$ cat src/rtl/demux_dispatch_1to2.sv
// Buffered 1-to-2 stream dispatcher: per-beat destination select,
// one FWFT FIFO per output, independent valid/ready on each side.
module demux_dispatch_1to2 #(
   parameter int WIDTH = 8,
   parameter int DEPTH = 4
) (
   input  logic                     clk,
   input  logic                     rst_n,
   input  logic                     in_valid,
   output logic                     in_ready,
   input  logic [WIDTH-1:0]         in_data,
   input  logic                     in_dest,
   input  logic                     rr_en,
   output logic                     out0_valid,
   input  logic                     out0_ready,
   output logic [WIDTH-1:0]         out0_data,
   output logic                     out1_valid,
   input  logic                     out1_ready,
   output logic [WIDTH-1:0]         out1_data,
   output logic [$clog2(DEPTH):0]   count0,
   output logic [$clog2(DEPTH):0]   count1
);

   localparam int AW = $clog2(DEPTH);
   localparam int CW = AW + 1;

   logic             r_rr;
   logic             w_dest;
   logic [1:0]       w_full;
   logic [1:0]       w_ordy;
   logic [CW-1:0]    w_cnt  [2];
   logic [WIDTH-1:0] w_head [2];

   assign w_dest   = rr_en ? r_rr : in_dest;
   assign w_ordy   = {out1_ready, out0_ready};
   // Ready looks only at our own occupancy, never at downstream ready.
   assign in_ready = !w_full[w_dest];

   always_ff @(posedge clk or negedge rst_n) begin
      if (!rst_n) begin
         r_rr <= 1'b0;
      end else if (rr_en && in_valid && in_ready) begin
         r_rr <= ~r_rr;
      end
   end

   for (genvar k = 0; k < 2; k++) begin : g_fifo
      logic [WIDTH-1:0] r_mem [DEPTH];
      logic [AW-1:0]    r_wp;
      logic [AW-1:0]    r_rp;
      logic [CW-1:0]    r_cnt;
      logic             w_push;
      logic             w_pop;

      assign w_push = in_valid & in_ready & (w_dest == 1'(k));
      assign w_pop  = (r_cnt != '0) & w_ordy[k];

      always_ff @(posedge clk or negedge rst_n) begin
         if (!rst_n) begin
            r_wp  <= '0;
            r_rp  <= '0;
            r_cnt <= '0;
            for (int i = 0; i < DEPTH; i++) begin
               r_mem[i] <= '0;
            end
         end else begin
            if (w_push) begin
               r_mem[r_wp] <= in_data;
               r_wp        <= r_wp + AW'(1);
            end
            if (w_pop) begin
               r_rp <= r_rp + AW'(1);
            end
            if (w_push && !w_pop) begin
               r_cnt <= r_cnt + CW'(1);
            end else if (w_pop && !w_push) begin
               r_cnt <= r_cnt - CW'(1);
            end
         end
      end

      assign w_full[k] = (r_cnt == CW'(DEPTH));
      assign w_cnt[k]  = r_cnt;
      assign w_head[k] = r_mem[r_rp];
   end

   assign count0     = w_cnt[0];
   assign count1     = w_cnt[1];
   assign out0_valid = (w_cnt[0] != '0);
   assign out1_valid = (w_cnt[1] != '0);
   assign out0_data  = w_head[0];
   assign out1_data  = w_head[1];

endmodule
$ cat config.mk
export PLATFORM = ihp-sg13g2
export DESIGN_NAME = demux_dispatch_1to2
export DESIGN_NICKNAME = d
export VERILOG_FILES = /design/src/rtl/demux_dispatch_1to2.sv
export SDC_FILE = /design/constraint.sdc
export NUM_CORES = 1
export LEC_CHECK = 0
export BUFFER_PORTS_ARGS = -buffer_cell sg13g2_buf_2
export CAP_MARGIN = 20
export CELL_PAD_IN_SITES_DETAIL_PLACEMENT = 0
export CELL_PAD_IN_SITES_GLOBAL_PLACEMENT = 2
export CORE_MARGIN = 25
export CORE_UTILIZATION = 35
export DETAILED_ROUTE_END_ITERATION = 16
export HOLD_SLACK_MARGIN = 0.12
export PLACE_DENSITY_LB_ADDON = 0.1
export SLEW_MARGIN = 40
export SYNTH_ARGS = -nofsm -noshare
export SYNTH_HDL_FRONTEND = slang
export SYNTH_SLANG_ARGS = --single-unit
$ cat constraint.sdc
create_clock -name clk -period 1.15 [get_ports clk]
set_input_delay 0.0575 -clock clk [delete_from_list [all_inputs] [get_ports clk]]
set_output_delay 0.0575 -clock clk [all_outputs]
set_load 0.01 [all_outputs]
Yosys cells after proc, flatten, opt, wreduce, memory -nomap -nowiden
Cells that the tools add are included.

Input port bits: 15. Output and inout bits: 25. Flip-flop bits (word level): 79. Word-level logic and storage cells: 79.

$add $sub $neg: 8. Multiplexer cells: 19. Bitwise gates (word level): 11. $lt $le $gt $ge: 7. Equal/unequal tests: 2. Reduce and logical (&&, ||, !) cells: 17.

Operators by type and width (number): 32-bit bitwise mux (2); 8-bit 2-to-1 mux (6); 8-bit binary-select mux with 2-bit select (2); 8-bit demux with 2-bit select (2); 3-bit greater-or-equal comparator (second input constant) (4); 3-bit 2-to-1 mux (4); 2-bit NOT with 3-bit output (4); 2-bit by 1-bit adder with 2-bit output (second input constant) (4); 1-bit logical AND (8); 3-bit by 1-bit adder with 3-bit output (second input constant) (2); 3-bit == test (second input constant) (2); 3-bit by 1-bit less-than comparator with 1-bit output (second input constant) (2); 3-bit nonzero test (2); 3-bit by 1-bit subtractor with 3-bit output (second input constant) (2); 1-bit AND (5); 1-bit zero test (5); 2-bit nonzero test (2); 1-bit 2-to-1 mux (3); 1-bit by 2-bit less-than comparator with 1-bit output (second input constant) (1); 1-bit NOT (2).

Logic depth before layout (Yosys ltp)
Gate-level depths: netlist of run 1.

Depth after elaboration: 10. Mapped depth: 6. Gate-level depth less buffers: 4.

Least setup slack after synthesis of run 1
Ideal clock, no wire load.

Path kind: reg-to-reg. Start: reg g_fifo[0].r_cnt[0] (netlist: count0[0]). End: reg g_fifo[0].r_mem[0] (netlist name). Library setup time: 0.122 ns. Setup slack: 0.111 ns. Period minus slack after synthesis: 1.039 ns. Cell stages (with the launch flop): 7. Arrival time: 0.917 ns. Required time: 1.028 ns. Path buffers: 2. Cells stage by stage: dfrbpq_1 -> buf_2 -> nor2_1 -> a21oi_2 -> and4_1 -> buf_8 -> mux2_1.

Longest elaborated chain between the ends: 6.

Ends and longest elaborated chain: from (decl) (line 51) `logic [CW-1:0] r_cnt;`; from (signal assigned) (line 75) `r_cnt <= r_cnt + CW'(1);`; from (signal assigned) (line 77) `r_cnt <= r_cnt - CW'(1);`; 3-bit == test (line 82) `assign w_full[k] = (r_cnt == CW'(DEPTH));`; 1-bit 2-to-1 mux (not written as such) (2 in a row) (line 37) `assign in_ready = !w_full[w_dest];`; 1-bit zero test (line 37); 1-bit AND (2 in a row) (line 55) `assign w_push = in_valid & in_ready & (w_dest == 1'(k));`; to (signal, indexed assignment) (line 68) `r_mem[r_wp] <= in_data;`; to (decl) (line 48) `logic [WIDTH-1:0] r_mem [DEPTH];`.

Every way passes these cells. The select of a mux whose other input is x is not followed. A chain may end at the register's enable or synchronous reset.

Final worst setup path of run 1
Start: in rr_en. End: out in_ready.

Longest elaborated chain between the ends: 4.

Ends and longest elaborated chain: from (decl) (line 13) `input logic rr_en,`; 1-bit 2-to-1 mux (line 34) `assign w_dest = rr_en ? r_rr : in_dest;`; 1-bit 2-to-1 mux (not written as such) (2 in a row) (line 37); 1-bit zero test (line 37); to (decl) (line 10) `output logic in_ready,`.

Every way passes these cells. The select of a mux whose other input is x is not followed.

==> impl_results.md, run 1 <==
* Run status: finished with violations
* Violations in the final reports: max-fanout violations
* Instance count of the mapped netlist at approximately 250
* Post-Synthesis Cell Area at between 6000 and 7000 um2
* Root Driver: sg13g2_buf_4
* Post-DR wirelength/cell at approximately 33 um
* Number of endpoints with negative hold slack in the final report at 0
* Overflow after GRT at 0
* Clock Pin Slew Worst Setup and Hold Paths at ~0.03 ns
* Layout-stage area growth over the synthesis result at 18.63%
* Cell with the biggest individual delay on the critical path: sg13g2_dlygate4sd3_1
* Critical path launch point type: input pin
* Reg2reg start: r_rr$_DFFE_PN0P_
* I/O pin count at 40
* CTS HTree Levels at 4
* Rows at 35
* Type of the worst min-delay path: reg2reg
* Most repeated library cell on the critical path: sg13g2_buf_2
* Standard cell core area at roughly 18,000 um2
* Kind of critical path: in2out
* Die area at 35,130 um2
* Total of buffers placed on input and output ports at 39
* Maximum net fanout on the critical path at 7
* Pin count of the biggest net entering global routing at 17
* Die Span X at between 150 and 200 um
* Amount of wire on Metal3 after detailed routing at roughly 5200 um
* Detailed-route via count at roughly 2,200
* CP Data Arrival Time at between 1 and 1.5 ns
* Commonest cells after routing, fill and taps aside: 77 x sg13g2_dfrbpq_1, 65 x sg13g2_mux2_1, 50 x sg13g2_buf_2, 23 x sg13g2_buf_1, 22 x sg13g2_buf_8
* Synth Warn # at 1
* Starting density of the core at 0.3653
* Kind of cell adding the most delay to the critical path: buffers and inverters
* Share of the clock period used by the worst path after layout at 0.9451
* Slack of the critical path at 0.06318 ns
* Vias in the first global route at 2,589
* Share of post-route cells with drive strength above 1 at 0.2363
* Worst Hold Depth at 1
* Synth cell types at 28
* Final sum of negative setup slack at 0 ns
* Height of the chip at 187.4 um
* RSZ-0062 raised after global routing: no
* IR Drop Worst-Case VDD at approximately 6.6 mV
* Worst R2R Path Depth at 5
* Top routing layer used: Metal4
* Most common cell after layout, fill and taps aside: sg13g2_dfrbpq_1
* Final antenna diode count at 0
* FMAX at 0.9201 GHz
* CTS Buf Count at 17
* Hold-critical path endpoint: g_fifo[0].r_rp[1]$_DFFE_PN0P_
* Count of buffering cells on the critical path with inverters included at 3
* Crit path required time at about 1.1 ns
* First-pass GRT wire length at between 15,000 and 20,000 um
* Sequential fraction of the synthesis area at 0.5854
* Total power of the final layout at 10.86 mW
* Flop and latch count out of synthesis at 79
* Power Dens Cells at 1385 nW/um2
* Count of clock tree sinks at 79
* Final max-slew violation count at 0
* Headroom to the max-slew limit at 0.9083
* End of the worst register-to-register path: g_fifo[0].r_mem[25]$_DFFE_PN0P_
* Number of buffers on the longest clock path at 2
* CP endpoint kind: output port
* Routed WL at between 10,000 and 15,000 um
* Number of tap cells added at floorplan at 0
* Post-Syn Nets at roughly 260
* Net count, final at 363
* Post-layout minimum cycle time at about 1.1 ns
* Number of maximum-capacitance constraint violations at 0
* Half-perimeter wire length after placement at 8168 um
* Transition time at the pin with the least slew margin at 0.2299 ns
* Vias per cell at ~6.3
* Worst stage delay on the critical path at 0.34 ns
* Overall routing resource usage at 0.04530
* DR WL Metal4 at around 21 um
* CTS tree: done
* Setup violators final at 0
* DRC at 0
* Max Clock Skew at between 0.003 and 0.004 ns
* Iter 0 DRT Violations at 65
* Clock latency at the later pin of the worst-skew pair at approximately 0.33 ns
* Setup slack of the worst register-to-register path at ~0.1 ns
* Global placement routability congestion at around 0.48
* Avg Inst Size Synth at about 27 um2
* Post-detailed-route count of antenna-violating nets at 0
* Iteration count of the initial detailed-routing pass at 4
* Critical path cell sequence: dlygate4sd3_1 > buf_2 > mux2_2 > a21oi_2 > or2_2 > buf_2
* Logic depth of the worst path, buffers included at 6
* Initial antenna violation count at 0
* Worst setup slack after placement at between 0.06 and 0.07 ns
* Max-fanout violation count at 1
* Static leakage power at 701.0 nW
* Total routed wire length on the Metal2 layer at around 6100 um
* Startpoint of the lowest-slack hold path: g_fifo[0].r_rp[1]$_DFFE_PN0P_
## logic make-up (layout without fill, tap and decap cells)
| family | after synthesis | after routing | synth area share |
|---|---|---|---|
| compound gates | 17 | 17 | 0.02688 |
| xor+xnor | 10 | 10 | 0.02195 |
| buf+inv | 21 | 119 | 0.03321 |
| flops | 79 | 79 | 0.5854 |
| mux | 82 | 82 | 0.2736 |
| simple gates | 40 | 40 | 0.05900 |
## where the power goes
group / internal [mW] / switching (mW)
Combinational: 1.95 / 1.14
Sequential: 5.54 / 0.481
Clock: 1.05 / 0.698
Total: 8.55 / 2.32
## sequential cells by signal (all words and copies together) (netlist names)
register      flops
count0            3
count1            3
g_fifo.r_mem     64
g_fifo.r_rp       4
g_fifo.r_wp       4
r_rr              1
## Yosys cell counts (all sizes together)
cell / count / area share
o21ai: 6 / 0.0082
and3: 3 / 0.0058
nor2: 3 / 0.0033
nor3: 2 / 0.0027
dfrbpq: 79 / 0.59
mux4: 16 / 0.092
or2: 1 / 0.0016
nand4: 4 / 0.0066
buf: 14 / 0.027
nand3: 6 / 0.0082
a21oi: 6 / 0.0091
nand2b: 4 / 0.0055
and4: 3 / 0.0066
a22oi: 2 / 0.0033
a21o: 1 / 0.0019
nand2: 9 / 0.0099
nor2b: 2 / 0.0027
or3: 3 / 0.0060
xnor2: 10 / 0.022
mux2: 66 / 0.18
a221oi: 2 / 0.0044
inv: 7 / 0.0058
## through the flow
step | hold WS (ns) | util | cells | cell area [um2]
after CTS | 0.1436 | 0.4320 | 347 | 7818
final | 0.2788 | 0.4334 | 347 | 7844
after detailed placement | 0.2668 | 0.3968 | 315 | 7181
after global routing | 0.3032 | 0.4334 | 347 | 7844
after global placement | 0.2686 | 0.3968 | 315 | 7181
after floorplan | 0.1545 | - | 249 | 6612
## worst reg2reg max path, stage delays in order (launching register included)
cell and delay [ns]:
sg13g2_dfrbpq_1 0.19, sg13g2_mux2_2 0.15, sg13g2_a21oi_2 0.13, sg13g2_nand4_1 0.14, sg13g2_buf_2 0.18, sg13g2_mux2_1 0.16
## area by class of cell
type / instances / area, um2
clock buffers: 17 / 391.9
clock inverters: 1 / 5.443
fillers: 1036 / 10260
inverters: 7 / 38.10
multi-input cells: 149 / 2529
flip-flops and latches: 79 / 3874
repair buffers: 94 / 1005
## per-layer routing
layer   track usage  vias to the layer above
Metal1            -                     1192
Metal2       0.1090                      994
Metal3      0.07564                        8
Metal4            0                        0
Metal5            0                        -
## what timing repair did
action | CTS | global route
endpoints found under the setup margin | 15 | 14
setup buffers | 1 | 0
hold endpoints to repair | 81 | 1
pin swaps | 1 | 1
hold buffers | 13 | 1
gates resized for setup | 2 | 5
## how the worst max path moves through the flow
stage	slack (ns)	start	to
finish	0.06	rr_en	in_ready
global route	0.0004	count1[0]$_DFFE_PN0P_	in_ready
CTS	0.001	count0[0]$_DFFE_PN0P_	in_ready
detailed placement	0.07	r_rr$_DFFE_PN0P_	g_fifo[1].r_mem[7]$_DFFE_PN0P_
global placement	0.12	count1[0]$_DFFE_PN0P_	g_fifo[1].r_mem[4]$_DFFE_PN0P_
floorplan	0.11	count0[0]$_DFFE_PN0P_	g_fifo[0].r_mem[0]$_DFFE_PN0P_
No activity file was read; power rests on OpenSTA's default activity.
==> run 2: changes to the inputs <==
--- a/config.mk
+++ b/config.mk
@@ -14,6 +14,7 @@
 export DETAILED_ROUTE_END_ITERATION = 16
 export HOLD_SLACK_MARGIN = 0.12
 export PLACE_DENSITY_LB_ADDON = 0.1
+export SETUP_SLACK_MARGIN = 0.3
 export SLEW_MARGIN = 40
 export SYNTH_ARGS = -nofsm -noshare
 export SYNTH_HDL_FRONTEND = slang
==> run 2 against run 1 <==
  * The run still ends with max-fanout violations unresolved
  * Final area up 5.3%
  * Utilization up 2.3 points
  * Die area unchanged
  * Count of clock-buffer cells in the layout up 14
  * Wire length up 5.4%
  * Setup slack better by 0.026 ns
==> impl_results.md, run 2 (synthesized netlist as in run 1, its figures left out) <==
* Run status: finished with violations
* Violations in the final reports: max-fanout violations
* Fraction of power consumed by combinational cells at 0.300
* Power Dens Cells at approximately 1400 nW/um2
* Commonest cells after routing, fill and taps aside: 69 x sg13g2_dfrbpq_1, 65 x sg13g2_mux2_1, 50 x sg13g2_buf_2, 32 x sg13g2_buf_1, 29 x sg13g2_buf_8
* Number of tap cells added at floorplan at 0
* End of the worst register-to-register path: g_fifo[1].r_mem[0]$_DFFE_PN0P_
* Fraction of Metal3 tracks used by global routing at 0.08568
* Post-layout minimum cycle time at 1.061 ns
* Iteration count of the initial detailed-routing pass at 4
* Number of buffers on the longest clock path at 2
* Switching share of total power at 0.2168
* Final max-slew violation count at 0
* Critical path cell sequence: nor2_2 > a22oi_1 > buf_2 > or2_2 > buf_8
* Number of endpoints with negative hold slack in the final report at 0
* Max Clock Skew at about 0.0048 ns
* Fill cells at between 1,000 and 1,500
* Combined flip-flop and latch cell area at 3888 um2
* Vias in the first global route at ~2,700
* Overall routing resource usage at 0.04699
* Clock latency at the later pin of the worst-skew pair at about 0.33 ns
* IR Drop Worst-Case VDD at roughly 8.3 mV
* Total power of the final layout at about 11 mW
* Half-perimeter wire length after placement at between 8000 and 9000 um
* Root Driver: sg13g2_buf_4
* Multi-input logic area at around 2500 um2
* Number of flip-flops in the largest register at 64
* Net count, final at between 300 and 400
* CP Data Arrival Time at 1.00 ns
* First-pass GRT wire length at 18,420 um
* Iter 0 DRT Violations at 80
* Share of post-route cells with drive strength above 1 at 0.2938
* Kind of cell adding the most delay to the critical path: flip-flops
* Hold-critical path endpoint: g_fifo[1].r_mem[20]$_DFFE_PN0P_
* Vias per cell at 6.178
* Starting density of the core at 0.3653
* Portion of total power attributed to the clock network at 0.170
* DRC at 0
* Metal2 layer usage reported by global route at 0.1038
* Pin count of the biggest net entering global routing at 17
* Most common cell after layout, fill and taps aside: sg13g2_dfrbpq_1
* Total of buffers placed on input and output ports at 39
* Standard cell core area at approximately 18,000 um2
* Internal power consumption at 9.000 mW
* CTS HTree Levels at 4
* Worst stage delay on the critical path at approximately 0.20 ns
* Number of placed instances with taps included at roughly 310
* Initial antenna violation count at 0
* Share of the clock period used by the worst path after layout at 0.9228
* Total net switching power at approximately 2.5 mW
* Number of maximum-capacitance constraint violations at 0
* Maximum net fanout on the critical path at 2
* Detailed-route via count at between 2,000 and 2,500
* Die Span X at roughly 190 um
* Transition time at the pin with the least slew margin at about 0.24 ns
* Largest register by flop count: g_fifo.r_mem
* Routed WL at around 12,000 um
* Count of buffering cells on the critical path with inverters included at 2
* Count of clock tree sinks at a little under 80
* Critical path launch point type: flop
* Max-fanout violation count at 1
* Metal4 demand-to-capacity share in global routing at 0
* Setup slack of the worst register-to-register path at 0.10 ns
* Layout-stage area growth over the synthesis result at 24.89%
* RSZ-0062 raised after global routing: yes
* Post-DR wirelength/cell at roughly 32 um
* CP endpoint kind: output port
* Final sum of negative setup slack at 0 ns
* Headroom to the max-slew limit at 0.9027
* Global placement routability congestion at 0.4859
* Final antenna diode count at 0
* Crit path required time at between 1 and 1.5 ns
* Clock Pin Slew Worst Setup and Hold Paths at approximately 0.030 ns
* FMAX at about 0.94 GHz
* Reg2reg start: count1[0]$_DFFE_PN0P_
* Filler-free cell count of the finished design at roughly 370
* Worst Hold Depth at 4
* Cell with the biggest individual delay on the critical path: sg13g2_dfrbpq_2
* Overflow after GRT at 0
* Setup violators final at 0
* Type of the worst min-delay path: in2reg
* Startpoint of the lowest-slack hold path: in_valid
* I/O pin count at 40
* Top flop regs: g_fifo.r_mem x64, g_fifo.r_rp x4, g_fifo.r_wp x4
* Height of the chip at between 150 and 200 um
* Worst R2R Path Depth at 7
* CTS Buf Count at 17
* Rows at 35
* Static leakage power at between 600 and 700 nW
* Die area at around 35,000 um2
* Kind of critical path: reg2out
* Part of the total power dissipated in sequential elements at 0.530
* Top Usage Layer GRT: Metal2
* CTS tree: done
* Post-detailed-route count of antenna-violating nets at 0
run 2: metrics by stage:
step	worst slack (ns)	hold WS (ns)	util	area, um2
after floorplan	0.1779	0.1545	-	6635
after global placement	0.08959	0.2664	0.3922	7098
after detailed placement	0.07593	0.2635	0.3922	7098
after CTS	0.08418	0.1517	0.4495	8136
after global routing	0.01905	0.1555	0.4562	8257
final	0.08883	0.1642	0.4562	8257
run 2: cell type report:
type | instances | area share
clock inverter | 1 | 0.0006592
timing repair buffer | 104 | 0.1554
multi-input combinational | 149 | 0.3087
inverter | 7 | 0.004614
sequential | 79 | 0.4709
clock buffer | 31 | 0.05977
run 2: worst max-delay path by stage:
| stage | startpoint | end | slack, ns | cells past startpoint |
|---|---|---|---|---|
| 2_1_floorplan | r_rr$_DFFE_PN0P_ | g_fifo[0].r_mem[0]$_DFFE_PN0P_ | 0.18 | 5 |
| 6_report | count1[0]$_DFFE_PN0P_ | in_ready | 0.09 | 5 |
| 4_1_cts | g_fifo[0].r_rp[0]$_DFFE_PN0P_ | out0_data[4] | 0.08 | 3 |
| 3_3_place_gp | rr_en | g_fifo[0].r_mem[30]$_DFFE_PN0P_ | 0.09 | 6 |
| 3_5_place_dp | rr_en | g_fifo[0].r_mem[5]$_DFFE_PN0P_ | 0.08 | 6 |
| 5_1_grt | r_rr$_DFFE_PN0P_ | g_fifo[0].r_mem[24]$_DFFE_PN0P_ | 0.02 | 5 |
run 2: routing by layer:
metal / wire length [um] / vias to the layer above
Metal5: 0 / -
Metal4: 34 / 0
Metal3: 5771 / 8
Metal2: 6090 / 1047
Metal1: - / 1237
run 2: what timing repair did:
action | CTS | global route
endpoints found under the hold margin | 86 | 0
hold buffers | 15 | 0
gates resized for setup | 34 | 14
endpoints found under the setup margin | 96 | 99
setup buffers | 13 | 4
gates cloned | 0 | 0
pin swaps | 8 | 11
run 2: tightest hold or removal path: stages:
cell,delay (ns)
sg13g2_buf_2,0.08
sg13g2_nand4_1,0.05
sg13g2_buf_4,0.13
sg13g2_mux2_1,0.11
run 2: power groups by stage:
stage / Sequential [mW] / Combinational (mW) / Clock, mW
5_1_grt: 6.21 / 3.77 / 2.11
4_1_cts: 6.10 / 3.40 / 2.01
2_1_floorplan: 5.93 / 2.19 / 0
6_report: 6.09 / 3.45 / 1.95
3_5_place_dp: 6.15 / 3.04 / 0
3_3_place_gp: 6.15 / 3.02 / 0
==> run 3: changes to the inputs <==
--- a/config.mk
+++ b/config.mk
@@ -6,11 +6,10 @@
 export NUM_CORES = 1
 export LEC_CHECK = 0
 export BUFFER_PORTS_ARGS = -buffer_cell sg13g2_buf_2
-export CAP_MARGIN = 20
 export CELL_PAD_IN_SITES_DETAIL_PLACEMENT = 0
 export CELL_PAD_IN_SITES_GLOBAL_PLACEMENT = 2
 export CORE_MARGIN = 25
-export CORE_UTILIZATION = 35
+export CORE_UTILIZATION = 44
 export DETAILED_ROUTE_END_ITERATION = 16
 export HOLD_SLACK_MARGIN = 0.12
 export PLACE_DENSITY_LB_ADDON = 0.1
==> run 3 against run 2 <==
  * The flow still finishes with violations (max-fanout violations)
  * Register-to-register slack better by 0.03 ns
  * Sequential power hardly changed
  * Wire length is 5.8% lower
  * Count of clock-buffer cells in the layout is 2 lower
  * Sequential share of layout area is 0.81 points higher
  * Maximum frequency is 1.5% higher
  * First-iteration DRC count is 21% higher
  * Critical path depth stayed put
  * Die area is 15% lower
  * Critical path type unchanged
  * Largest cell class unchanged
  * Highest routed layer unchanged
==> impl_results.md, run 3 (synthesized netlist as in run 1, its figures left out) <==
* Run status: finished with violations
* Violations in the final reports: max-fanout violations
* CP Data Arrival Time at ~1 ns
* Max Clock Skew at ~0.007 ns
* Number of maximum-capacitance constraint violations at 0
* Post-DR wirelength/cell at 31.03 um
* Final max-slew violation count at 0
* Detailed-route via count at about 2,300
* CP endpoint kind: output port
* Headroom to the max-slew limit at 0.9055
* Amount of wire on Metal3 after detailed routing at roughly 5000 um
* CTS Buf Count at 17
* Max-fanout violation count at 1
* Post-detailed-route count of antenna-violating nets at 0
* Logic depth of the worst path, buffers included at 5
* Static leakage power at 476.7 nW
* First-pass GRT wire length at between 15,000 and 20,000 um
* Setup violators final at 0
* Share of post-route cells with drive strength above 1 at 0.2715
* Startpoint of the lowest-slack hold path: in_dest
* Largest register by flop count: g_fifo.r_mem
* Global placement routability congestion at about 0.47
* CTS tree: done
* Type of the worst min-delay path: in2reg
* Half-perimeter wire length after placement at 7646 um
* Vias per cell at approximately 6.3
* FMAX at between 0.9 and 1 GHz
* Die Span X at about 170 um
* Reg2reg start: r_rr$_DFFE_PN0P_
* Final sum of negative setup slack at 0 ns
* Total of buffers placed on input and output ports at 39
* Most common cell after layout, fill and taps aside: sg13g2_dfrbpq_1
* Number of buffers on the longest clock path at 2
* Worst R2R Path Depth at 5
* Rows at 32
* Die area at approximately 30,000 um2
* Top flop regs: g_fifo.r_mem x64, g_fifo.r_rp x4, g_fifo.r_wp x4
* Critical path launch point type: flop
* Kind of critical path: reg2out
* CTS HTree Levels at 4
* Share of the clock period used by the worst path after layout at 0.9090
* I/O pin count at 40
* Total routed wire length on the Metal2 layer at about 6100 um
* Worst Hold Depth at 6
* Overflow after GRT at 0
* Number of endpoints with negative hold slack in the final report at 0
* Overall routing resource usage at 0.05415
* Number of placed instances with taps included at 308
* Number of tap cells added at floorplan at 0
* Height of the chip at around 170 um
* Number of flip-flops in the largest register at 64
* RSZ-0062 raised after global routing: yes
* Count of clock tree sinks at a little under 80
* Transition time at the pin with the least slew margin at 0.2369 ns
* Clock latency at the later pin of the worst-skew pair at 0.34 ns
* Net count, final at 365
* Worst stage delay on the critical path at roughly 0.2 ns
* Initial antenna violation count at 0
* Maximum net fanout on the critical path at 3
* Crit path required time at 1.09 ns
* DR WL Metal4 at between 60 and 70 um
* Filler-free cell count of the finished design at ~360
* Root Driver: sg13g2_buf_4
* Count of buffering cells on the critical path with inverters included at 2
* DRC at 0
* Commonest cells after routing, fill and taps aside: 72 x sg13g2_dfrbpq_1, 65 x sg13g2_mux2_1, 46 x sg13g2_buf_2, 30 x sg13g2_buf_1, 23 x sg13g2_buf_8
* Routed WL at 11,200 um
* Starting density of the core at 0.4483
* Vias in the first global route at between 2,000 and 3,000
* Critical path cell sequence: nor2_2 > a22oi_1 > buf_2 > or2_2 > buf_8
* Standard cell core area at 14,750 um2
* Cell with the biggest individual delay on the critical path: sg13g2_dfrbpq_2
* Iter 0 DRT Violations at between 90 and 100
* Hold-critical path endpoint: g_fifo[1].r_wp[1]$_DFFE_PN0P_
* Iteration count of the initial detailed-routing pass at 4
* Layout-stage area growth over the synthesis result at 22.61%
* IR Drop Worst-Case VDD at between 10 and 15 mV
* Setup slack of the worst register-to-register path at 0.13 ns
* Pin count of the biggest net entering global routing at 17
* Post-layout minimum cycle time at ~1.0 ns
* Kind of cell adding the most delay to the critical path: flip-flops
* End of the worst register-to-register path: g_fifo[0].r_mem[6]$_DFFE_PN0P_
* Clock Pin Slew Worst Setup and Hold Paths at approximately 0.030 ns
* Power Dens Cells at ~1400 nW/um2
* Final antenna diode count at 0
-- run 3: cell count changes in the layout (fill, tap and decap cells not counted), sizes merged --
| cell | change |
|---|---|
| buf | -8 |
| dlygate4sd3 | -2 |
-- run 3: worst max path at each step --
| stage | from | to | slack [ns] |
|---|---|---|---|
| 2_1_floorplan | r_rr$_DFFE_PN0P_ | g_fifo[0].r_mem[0]$_DFFE_PN0P_ | 0.18 |
| 3_3_place_gp | rr_en | g_fifo[0].r_mem[4]$_DFFE_PN0P_ | 0.08 |
| 3_5_place_dp | rr_en | g_fifo[0].r_mem[5]$_DFFE_PN0P_ | 0.05 |
| 4_1_cts | r_rr$_DFFE_PN0P_ | in_ready | 0.09 |
| 5_1_grt | r_rr$_DFFE_PN0P_ | in_ready | 0.03 |
| 6_report | count1[0]$_DFFE_PN0P_ | in_ready | 0.10 |
-- run 3: tightest hold or removal path, delay by kind of cell --
family / cells / cell delay [ns]
xor gates and xnor gates: 1 / 0.05
buffers and inverters: 2 / 0.15
AOI/OAI and AO/OA: 1 / 0.08
and+or+nand+nor: 2 / 0.09
-- run 3: area by class of cell --
cell class / count / area [um2]
timing repair buffer: 96 / 1161
clock buffer: 29 / 479.0
inverter: 7 / 38.10
fill: 771 / 6641
clock inverter: 1 / 5.443
multi-input combinational: 149 / 2540
sequential: 79 / 3883
-- run 3: what timing repair did --
action | CTS | global route
endpoints found under the hold margin | 91 | 0
hold buffers | 13 | 0
setup endpoints to repair | 95 | 95
setup buffers | 9 | 1
pin swaps | 4 | 8
resized for setup | 30 | 9
-- run 3: stage by stage --
stage          power (mW)  hold WS (ns)    util  setup slack, ns  area [um2]
2_1_floorplan       8.118        0.1545       -           0.1779        6635
3_3_place_gp        9.101        0.2687  0.4808          0.08460        7091
3_5_place_dp        9.139        0.2694  0.4808          0.05212        7091
4_1_cts             11.37        0.1226  0.5459          0.08933        8050
5_1_grt             11.85        0.1305  0.5497          0.03014        8107
6_report            11.29        0.1329  0.5497           0.1047        8107
-- run 3: report_power, final --
group | total, mW | switching [mW] | internal [mW]
clock network | 1.90 | 0.732 | 1.17
logic | 3.32 | 1.17 | 2.15
registers | 6.07 | 0.511 | 5.56
-- run 3: metal layers --
metal,up-vias,part of all wire,track usage
Metal2,1034,0.54,0.1372
Metal4,0,0.0060,0
Metal3,13,0.45,0.08520
Metal1,1210,-,-
Metal5,-,0,0
